### src/rtl/mips_bus_pkg.sv
// Shared definitions for the MIPS data-side bus router.
// Contents: router state encoding and the default MMIO window (base/mask).
// Imported by mips_dmem_router and its read-data mux.
package mips_bus_pkg;

  typedef enum logic [1:0] {
    IDLE,
    ISSUE,
    WAIT,
    DONE
  } router_state_t;

  localparam logic [31:0] MMIO_BASE_DEFAULT = 32'hFFFF_0000;
  localparam logic [31:0] MMIO_MASK_DEFAULT = 32'hFFFF_0000;

endpackage

### src/rtl/mips_dmem_router_mux2x1.sv
// Two-input read-data selector placed ahead of the router's capture register.
// Ports: Sel (0 = In0 / target A, 1 = In1 / target B), In0, In1, Out.
// Purely combinational.
module MUX2X1Module #(
  parameter int WIDTH = 32
) (
  input  logic             Sel,
  input  logic [WIDTH-1:0] In0,
  input  logic [WIDTH-1:0] In1,
  output logic [WIDTH-1:0] Out
);

  assign Out = Sel ? In1 : In0;

endmodule

### src/rtl/mips_dmem_router.sv
// Data-side router: steers one core load/store at a time to data RAM (A) or the MMIO window (B).
// Ports: Clk/Rst; core request (Req_*) and one-cycle response (Rsp_*);
//        per-target request (X_Valid/Ready/Addr/WData/WE) and read return (X_RspValid/RData).
module mips_dmem_router
  import mips_bus_pkg::*;
#(
  parameter int                    WIDTH      = 32,
  parameter int                    ADDR_WIDTH = 32,
  parameter logic [ADDR_WIDTH-1:0] MMIO_BASE  = ADDR_WIDTH'(MMIO_BASE_DEFAULT),
  parameter logic [ADDR_WIDTH-1:0] MMIO_MASK  = ADDR_WIDTH'(MMIO_MASK_DEFAULT)
) (
  input  logic                  Clk,
  input  logic                  Rst,
  // core side
  input  logic                  Req_Valid,
  output logic                  Req_Ready,
  input  logic [ADDR_WIDTH-1:0] Req_Addr,
  input  logic [WIDTH-1:0]      Req_WData,
  input  logic                  Req_WE,
  output logic                  Rsp_Valid,
  output logic [WIDTH-1:0]      Rsp_RData,
  // target A (data RAM)
  output logic                  A_Valid,
  input  logic                  A_Ready,
  output logic [ADDR_WIDTH-1:0] A_Addr,
  output logic [WIDTH-1:0]      A_WData,
  output logic                  A_WE,
  input  logic                  A_RspValid,
  input  logic [WIDTH-1:0]      A_RData,
  // target B (MMIO window)
  output logic                  B_Valid,
  input  logic                  B_Ready,
  output logic [ADDR_WIDTH-1:0] B_Addr,
  output logic [WIDTH-1:0]      B_WData,
  output logic                  B_WE,
  input  logic                  B_RspValid,
  input  logic [WIDTH-1:0]      B_RData
);

  router_state_t         state;
  router_state_t         state_next;

  logic [ADDR_WIDTH-1:0] lat_addr;
  logic [WIDTH-1:0]      lat_wdata;
  logic                  lat_we;
  logic                  lat_sel;
  logic [WIDTH-1:0]      rsp_rdata;

  logic                  req_sel;
  logic                  accept;
  logic                  tgt_ready;
  logic                  tgt_rsp_valid;
  logic [WIDTH-1:0]      tgt_rdata;

  assign req_sel = ((Req_Addr & MMIO_MASK) == MMIO_BASE);

  // Ready is gated by Rst as well so the core never sees a handshake while
  // the router is being held in reset.
  assign Req_Ready = (state == IDLE) && !Rst;
  assign accept    = Req_Valid && Req_Ready;

  // Only the target chosen at acceptance time is listened to; the other
  // target's handshake and read-return lines are don't-cares.
  assign tgt_ready     = lat_sel ? B_Ready    : A_Ready;
  assign tgt_rsp_valid = lat_sel ? B_RspValid : A_RspValid;

  MUX2X1Module #(
    .WIDTH (WIDTH)
  ) u_rdata_mux (
    .Sel (lat_sel),
    .In0 (A_RData),
    .In1 (B_RData),
    .Out (tgt_rdata)
  );

  always_ff @(posedge Clk or posedge Rst) begin
    if (Rst) begin
      state <= IDLE;
    end else begin
      state <= state_next;
    end
  end

  always_comb begin
    state_next = state;
    case (state)
      IDLE:    if (accept)        state_next = ISSUE;
      ISSUE:   if (tgt_ready)     state_next = lat_we ? DONE : WAIT;
      WAIT:    if (tgt_rsp_valid) state_next = DONE;
      DONE:                       state_next = IDLE;
      default:                    state_next = IDLE;
    endcase
  end

  always_ff @(posedge Clk or posedge Rst) begin
    if (Rst) begin
      lat_addr  <= '0;
      lat_wdata <= '0;
      lat_we    <= 1'b0;
      lat_sel   <= 1'b0;
    end else if (accept) begin
      lat_addr  <= Req_Addr;
      lat_wdata <= Req_WData;
      lat_we    <= Req_WE;
      lat_sel   <= req_sel;
    end
  end

  // Load data is captured only in WAIT; a completed store clears it so the
  // store's response carries zero. Otherwise the last load result is held.
  always_ff @(posedge Clk or posedge Rst) begin
    if (Rst) begin
      rsp_rdata <= '0;
    end else if ((state == WAIT) && tgt_rsp_valid) begin
      rsp_rdata <= tgt_rdata;
    end else if ((state == ISSUE) && tgt_ready && lat_we) begin
      rsp_rdata <= '0;
    end
  end

  // Valids decode straight from the state register, so reset drops them
  // asynchronously without waiting for a clock edge.
  assign A_Valid   = (state == ISSUE) && !lat_sel;
  assign B_Valid   = (state == ISSUE) &&  lat_sel;
  assign Rsp_Valid = (state == DONE);
  assign Rsp_RData = rsp_rdata;

  assign A_Addr  = lat_addr;
  assign A_WData = lat_wdata;
  assign A_WE    = lat_we;
  assign B_Addr  = lat_addr;
  assign B_WData = lat_wdata;
  assign B_WE    = lat_we;

endmodule

### config.mk
export PLATFORM = ihp-sg13g2
export DESIGN_NAME = mips_dmem_router
export DESIGN_NICKNAME = d
export VERILOG_FILES = /design/src/rtl/mips_bus_pkg.sv /design/src/rtl/mips_dmem_router_mux2x1.sv /design/src/rtl/mips_dmem_router.sv
export SDC_FILE = /design/constraint.sdc
export NUM_CORES = 1
export LEC_CHECK = 0
export ABC_AREA = 1
export BUFFER_PORTS_ARGS = -buffer_cell sg13g2_buf_2
export CORE_UTILIZATION = 48
export CTS_BUF_LIST = sg13g2_buf_8
export CTS_CLUSTER_DIAMETER = 30
export DETAILED_ROUTE_END_ITERATION = 8
export GPL_TIMING_DRIVEN = 0
export PLACE_DENSITY = 0.83
export SKIP_CTS_REPAIR_TIMING = 1
export SYNTH_ARGS = -nofsm -noshare
export SYNTH_HDL_FRONTEND = slang
export SYNTH_HIERARCHICAL = 1
export SYNTH_SLANG_ARGS = --single-unit
### constraint.sdc
create_clock -name Clk -period 2.6 [get_ports Clk]
set_input_delay 0.52 -clock Clk [delete_from_list [all_inputs] [get_ports Clk]]
set_output_delay 0.52 -clock Clk [all_outputs]
set_load 0.01 [all_outputs]
==> impl_results.md, run 1 <==
* Final setup margin at 1050 ps
* Final setup violation count at 0
* Layout cell share with drive strength beyond 1 at 41.2%
* Unrepaired setup endpoints after global routing: false
* First-pass GRT wire length at 37200 um
* Grt total ovfl at 0
* # rows at 36
* P&R area growth vs syn at 36.9%
* Sequential area share after synthesis at 51.3%
* CTS buffer count at 17
* Vias in the first global route at 5160
* Initial antenna violation count at 0
* Clock Tree Root: buf_8
* Synthesized flop and latch total at 100
* Post-Synthesis Cell Area at 0.00954 mm^2
* Ys Warns at 4
* Tot GR Track Use at 10.6%
* Worst-Margin Slew at 306 ps
* Finished Core Util at 68.3%
* Vias per cell at 4.95
* Total core area at 0.0191 mm^2
* Outcome: finished, violations left
* Fin Setup TNS at 0 ps
* Min cycle time layout at 1550 ps
* Syn_nets at 770
* Clk slew on worst S/H paths at 30 ps
* Die height at 176 um
* Worst ir drop on vdd at 5400 uV
* N_diodes at 0
* H-tree levels at 4
* Final Slew Violations at 0
* Design area at 0.0131 mm^2
* Clk_skew at 3.05 ps
* Vias at 4994
* Pwr/cell area at 497 mW/mm^2
* Cell variety after synth at 19
* WHS at 290 ps
* Clock Latency Late Sink at 230 ps
* Inst Count DP at 980
* DR pass1 iterations at 4
* Maximum clock path buffer count at 2
* HPWL after DPL at 21200 um
* Number of max-fanout violations in the final report at 1
* Total power at 6.49 mW
* Setup Crit Path Kind: input pin to flop
* TAP cells at 0
* Routed length on Metal4 at 215 um
* Initial Util at 49.9%
* Ranking of synthesized cells by area: dfrbpq_1 (51%), nand2_1 (14%), nand2_2 (7.2%), o21ai_1 (6.4%), buf_1 (4.9%)
* Die area at 0.0310 mm^2
* Die X at 176 um
* Final Hold Vio Count at 0
* CP arrival at 1640 ps
* Leakage at 471 nW
* Worst-path fanout max at 8
* Fmax at 644 MHz
* Hold crit path type: flop to flop
* Worst slew margin at 87.8%
* Top FF cell, synth: dfrbpq_1
* Nets at 1135
* Total clock sinks at 100
* # DRC at 0
* Port bufs at 301
* Max cap viols at 0
* Failing checks: fanout limit
* Antenna Nets Post-Route at 0
* Mapped Cells at 634
* Crit path launch type: input pin
* Top cell type's share of synthesized area at 51.3%
* Post-DP Area at 0.0126 mm^2
* CTS tree: built
* Top-count cell post-synth: nand2_1
* CP endpoint kind: flop
* Drt total wl at 25100 um
* Mean area per synthesized cell at 15.1 um^2
* Largest net degree at the start of global routing at 17
* Cell taking the most area after synthesis: dfrbpq_1
* Length of routed Metal3 wiring at 12100 um
* Non-Filler Instances at 1009
* Iteration-0 DRC Markers at 202
* Wl on Metal2 at 12900 um
* CP Data Required Time at 2680 ps
* Top cells by count, synth: nand2_1 (184), dfrbpq_1 (100), inv_1 (73)
* Worst slack, placed at 816 ps
* I/O pin cnt at 302
* Period utilization at 59.7%
* Gpl congestion at 0.581
* Drt wl/cell at 24.9 um
==> placed cells by master (no fill, tap or decap) <==
master and instances:
a21o_1 1, nand2b_1 1, inv_2 1, buf_1 110, nand3_1 34, nand2_1 184
inv_1 85, inv_16 1, a21oi_1 1, nor2_1 10, buf_2 310, nand2_2 63
buf_8 29, buf_4 5, o21ai_1 67, dfrbpq_1 100, nor3_2 1, buf_16 5
nor2_2 1
==> flip-flops by register name, indices dropped and copies added (netlist names) <==
name	count
Rsp_RData	32
A_WE	1
A_WData	32
A_Addr	32
state	2
lat_sel	1
==> worst max-delay path, cell delays in order <==
cell	delay, ps
buf_2	70
nor3_2	40
nand2_1	40
buf_4	120
buf_16	80
buf_1	260
buf_4	190
buf_1	160
nand2_1	80
o21ai_1	60
==> power by group <==
| group | internal (mW) | switching [mW] |
|---|---|---|
| logic | 1.09 | 1.11 |
| clock network | 0.491 | 0.388 |
| registers | 3.07 | 0.333 |
| total | 4.65 | 1.83 |
==> logic make-up after synthesis <==
group,count (synthesis),share of synthesized area [%]
AOI/OAI and AO/OA,69,6.60
and+or+nand+nor,294,25.6
DFF,100,51.3
buffers and inverters,171,16.5
==> cell type report <==
class / count / area [um^2]
timing repair buffer: 346 / 3060
inverter: 75 / 439
multi-input combinational: 363 / 3070
buffer: 96 / 1140
clock inverter: 12 / 65.3
sequential: 100 / 4900
clock buffer: 17 / 401
fill: 994 / 6070
==> worst paths after layout <==
kind	end	from	cells after the start	slack, ps
setup / recovery	A_WData[11]	Rst	10	1050
hold / removal	Rsp_RData[25]	Rsp_RData[25]	2	290
setup reg to reg	A_WData[11]	state[0]	9	1110
hold reg to reg	Rsp_RData[25]	Rsp_RData[25]	2	290
max in group asynchronous	Rsp_RData[21]	Rst	5	1270
min in group asynchronous	A_Addr[17]	Rst	3	770
==> routing by layer <==
| metal | GRT usage, % | part of all wire [%] | up-vias |
|---|---|---|---|
| Metal5 | 0 | 0 | - |
| Metal4 | 0 | 0.85 | 0 |
| Metal3 | 17.9 | 48 | 47 |
| Metal2 | 25.4 | 51 | 2253 |
| Metal1 | - | - | 2694 |
Power figures use the tool's default switching activity.
==> run 2: changes to the inputs <==
- ABC_AREA: 1 -> 0
- CORE_UTILIZATION: 48 -> 46
- clock period: 2.6 -> 1.5 ns (I/O delays scaled with it)
==> impl_results.md, run 2 <==
* Max cap viols at 0
* Post-DP Area at 0.0114 mm^2
* Min cycle time layout at 1370 ps
* Global Route Metal4 Usage at 0.0781%
* Hold depth at 2
* Combinational Power Share at 34.5%
* Fmax at 731 MHz
* DR pass1 iterations at 4
* Pwr/cell area at 950 mW/mm^2
* N_diodes at 0
* Setup Crit Path Kind: flop to flop
* Clock Latency Late Sink at 230 ps
* Total clock sinks at 100
* Nets at 890
* Iteration-0 DRC Markers at 158
* Initial antenna violation count at 0
* Reg2Reg Setup Slack at 130 ps
* Fillers at 826
* Total core area at 0.0179 mm^2
* Clock Tree Root: buf_8
* Antenna Nets Post-Route at 0
* Largest net degree at the start of global routing at 17
* Final Slew Violations at 0
* # rows at 35
* Vias at 3991
* # DRC at 0
* Multi-input gate area at 0.00255 mm^2
* Vias in the first global route at 4314
* Port bufs at 301
* Vias per cell at 5.22
* Share of power burned in registers at 52.0%
* HPWL after DPL at 19000 um
* Worst Path Buf+Inv at 4
* Post-Synthesis Cell Area at 0.00847 mm^2
* Period utilization at 91.3%
* Failing checks: fanout limit
* Maximum clock path buffer count at 2
* Top FF cell, synth: dfrbpq_1
* Most frequent standard cell in the layout excluding fill and tap cells: buf_2
* Clk slew on worst S/H paths at 30 ps
* Grt total ovfl at 0
* CTS buffer count at 17
* P&R area growth vs syn at 40.5%
* Die area at 0.0291 mm^2
* CP arrival at 1480 ps
* Mean area per synthesized cell at 21.1 um^2
* Sequential area share after synthesis at 57.8%
* Die X at 171 um
* Ranking of synthesized cells by area: dfrbpq_1 (58%), mux2_1 (21%), buf_1 (5.8%), o21ai_1 (3.6%), nand2_1 (2.8%)
* Worst-Margin Slew at 269 ps
* Cell taking the most area after synthesis: dfrbpq_1
* Fin Setup TNS at 0 ps
* Finished Core Util at 66.5%
* H-tree levels at 4
* FF+latch area at 0.00490 mm^2
* R2R depth at 7
* Drt wl/cell at 29.4 um
* Clock share of power at 13.4%
* Top cell type's share of synthesized area at 57.8%
* Crit path launch type: flop
* Leading cell types in the layout, fill and taps excluded: buf_2 (307), dfrbpq_1 (100), buf_1 (98), mux2_1 (97), inv_1 (44)
* Crit path largest cell delay at 220 ps
* First-pass GRT wire length at 32600 um
* Outcome: finished, violations left
* Die height at 171 um
* Int Power at 8.32 mW
* Clk_skew at 4.54 ps
* Ys Warns at 4
* Top-count cell post-synth: dfrbpq_1
* Layout cell share with drive strength beyond 1 at 44.6%
* Gpl congestion at 0.601
* Worst slew margin at 89.3%
* Tot GR Track Use at 10.1%
* Slowest-stage cell, CP: dfrbpq_1
* Syn_nets at 538
* CP Data Required Time at 1610 ps
* Mapped Cells at 402
* Design area at 0.0119 mm^2
* Unrepaired setup endpoints after global routing: false
* Switching Power at 2.99 mW
* Switch share at 26.4%
* Busiest grt layer: Metal2
* Cell variety after synth at 23
* Total power at 11.3 mW
* Drt total wl at 22500 um
* Top cells by count, synth: dfrbpq_1 (100), mux2_1 (97), buf_1 (68)
* Worst-path fanout max at 8
* Cells along the critical path: nor3_2 > nand2_2 > buf_4 > buf_1 > buf_4 > buf_1 > mux2_1
* Number of max-fanout violations in the final report at 1
* Final setup violation count at 0
* I/O pin cnt at 302
* Metal3 usage at 16.3%
* TAP cells at 0
* Initial Util at 47.3%
* Final Hold Vio Count at 0
* Metal2 usage at 24.8%
* CTS tree: built
* Synthesized flop and latch total at 100
* Worst ir drop on vdd at 9240 uV
* Hold crit path type: input pin to flop
* CP endpoint kind: flop
* Family with the most delay on the worst path: buffers and inverters
* Leakage at 479 nW
* Critical path depth at 7
[run 2: cell types whose count changed in the layout (fill, tap and decap cells not counted), moves of 4 or more]
cell     change
nand2_2     -62
inv_1       -41
buf_1       -12
nand4_1      +4
mux2_1      +97
buf_8        -9
o21ai_1     -33
nor2_1       -9
nand3_1     -33
nand2_1    -151
[run 2: layer usage]
metal	wire, um	vias to the layer above
Metal1	-	2072
Metal2	12000	1858
Metal3	10300	61
Metal4	264	0
Metal5	0	-
[run 2: area by class of cell]
cell class / count / area share [%]
clock buffers: 17 / 3.37
clock inverters: 12 / 0.549
multi-input cells: 186 / 21.5
repair buffers: 333 / 24.9
flip-flops and latches: 100 / 41.1
plain buffers: 83 / 7.05
inverters: 33 / 1.52
[run 2: metrics by stage]
stage	worst slack, ps	hold slack (ps)	cells
after floorplan	118	301	402
after global placement	-267	288	703
after detailed placement	-40.2	289	735
after CTS	41.3	246	764
after global routing	40.8	229	764
final	131	261	764
[run 2: power groups by stage]
| stage | logic (mW) | registers (mW) | clock network, mW |
|---|---|---|---|
| after floorplan | 1.62 | 6.03 | 0 |
| after global placement | 3.78 | 5.88 | 0 |
| after detailed placement | 3.94 | 5.91 | 0 |
| after CTS | 3.95 | 5.89 | 1.54 |
| after global routing | 4.22 | 6.00 | 1.65 |
| final | 3.91 | 5.88 | 1.52 |
[run 2: cells by family after synthesis]
group,Yosys count,synth area share [%]
AOI/OAI and AO/OA,36,3.92
buffers and inverters,116,12.0
DFF,100,57.8
muxes,99,21.2
and+or+nand+nor,51,4.99
[run 2: worst paths after layout]
kind | startpoint | end
min reg2reg | Rsp_RData[8] | Rsp_RData[8]
max | state[0] | A_WData[11]
max reg2reg | state[0] | A_WData[11]
min in group asynchronous | Rst | A_WData[5]
min | Req_WData[10] | A_WData[10]
max in group asynchronous | Rst | Rsp_RData[5]
[run 2: worst register-to-register path, stage by stage (launching register included)]
cell	delay [ps]
dfrbpq_1	220
nor3_2	80
nand2_2	60
buf_4	100
buf_1	190
buf_4	170
buf_1	210
mux2_1	210
==> run 3: changes to the inputs <==
- MAX_ROUTING_LAYER: not set -> Metal4
==> impl_results.md, run 3 (synthesis gave the netlist of run 2 again) <==
* Vias in the first global route at 4336
* Routed length on Metal4 at 241 um
* N_diodes at 0
* Number of max-fanout violations in the final report at 1
* Gpl congestion at 0.757
* Inst Count DP at 735
* Port bufs at 301
* Tot GR Track Use at 14.0%
* Worst slew margin at 89.1%
* CTS buffer count at 17
* Min cycle time layout at 1380 ps
* Initial Util at 47.3%
* CP arrival at 1480 ps
* Post-DP Area at 0.0114 mm^2
* Clk slew on worst S/H paths at 40 ps
* Drt wl/cell at 29.4 um
* I/O pin cnt at 302
* Reg2Reg Setup Slack at 120 ps
* Nets at 890
* Crit path launch type: flop
* Drt total wl at 22500 um
* H-tree levels at 4
* Clock Latency Late Sink at 230 ps
* Die X at 171 um
* Die area at 0.0291 mm^2
* Unrepaired setup endpoints after global routing: false
* Non-Filler Instances at 764
* Final setup violation count at 0
* P&R area growth vs syn at 40.5%
* Iteration-0 DRC Markers at 154
* DR pass1 iterations at 4
* Total clock sinks at 100
* Clk_skew at 5.33 ps
* Hold crit path type: input pin to flop
* Vias per cell at 5.21
* Most frequent standard cell in the layout excluding fill and tap cells: buf_2
* Fmax at 726 MHz
* # DRC at 0
* Antenna Nets Post-Route at 0
* Pwr/cell area at 950 mW/mm^2
* Initial antenna violation count at 0
* Design area at 0.0119 mm^2
* Period utilization at 91.8%
* Max cap viols at 0
* Final Slew Violations at 0
* First-pass GRT wire length at 32600 um
* Clock Tree Root: buf_8
* Setup Crit Path Kind: flop to flop
* Final Hold Vio Count at 0
* Worst ir drop on vdd at 9170 uV
* HPWL after DPL at 19000 um
* Failing checks: fanout limit
* CP Data Required Time at 1610 ps
* Grt total ovfl at 0
* Largest net degree at the start of global routing at 17
* Wl on Metal2 at 12000 um
* # rows at 35
* CP endpoint kind: flop
* Worst slack, placed at -40.2 ps
* Worst-path fanout max at 8
* TAP cells at 0
* Leakage at 479 nW
* Outcome: finished, violations left
* Final setup margin at 122 ps
* Die height at 171 um
* Leading cell types in the layout, fill and taps excluded: buf_2 (307), dfrbpq_1 (100), buf_1 (98), mux2_1 (97), inv_1 (44)
* Vias at 3981
* Maximum clock path buffer count at 2
* Worst-Margin Slew at 273 ps
* Total core area at 0.0179 mm^2
* Layout cell share with drive strength beyond 1 at 44.6%
* Length of routed Metal3 wiring at 10200 um
* CTS tree: built
==> run 3: cell counts in the layout (fill, tap and decap cells not counted) <==
No cell type changed its count.
==> run 3: area by class of cell <==
cell class / instances / area (um^2)
buffer: 83 / 840
clock buffer: 17 / 401
clock inverter: 12 / 65.3
fill: 826 / 6000
inverter: 33 / 181
multi-input combinational: 186 / 2550
sequential: 100 / 4900
timing repair buffer: 333 / 2970
==> run 3: metal layers <==
layer   vias to the layer above  GRT usage (%)  part of all wire, %
Metal3                       56           16.3                   46
Metal2                     1856           24.9                   53
Metal5                        -              -                    0
Metal1                     2069              -                    -
Metal4                        0         0.0781                  1.1
==> run 3: path summary, 6_finish.rpt <==
check	startpoint	cells after the start	to
max reg2reg	state[1]	7	A_WData[27]
max in group asynchronous	Rst	5	Rsp_RData[5]
min	Req_Addr[8]	2	A_Addr[8]
min reg2reg	Rsp_RData[7]	2	Rsp_RData[7]
max	state[1]	7	A_WData[27]
min in group asynchronous	Rst	3	A_WData[5]
==> run 3: through the flow <==
stage	utilization [%]	power [mW]	hold slack (ps)	setup TNS, ps
6_report	66.5	11.3	263	0
5_1_grt	66.5	11.9	235	0
4_1_cts	66.5	11.4	246	0
3_5_place_dp	63.9	9.85	289	-246
3_3_place_gp	62.6	9.66	288	-25400
2_1_floorplan	-	7.65	301	0
==> run 3: worst max-delay path, cell delays in order (launching register included) <==
cell and delay, ps:
dfrbpq_1 230, nor3_2 80, nand2_2 60, buf_4 100, buf_1 190, buf_4 170
buf_1 200, mux2_1 210
==> run 3: where the power goes <==
| part | switching, mW | internal [mW] |
|---|---|---|
| Sequential | 0.554 | 5.33 |
| Combinational | 1.77 | 2.14 |
| Clock | 0.665 | 0.851 |
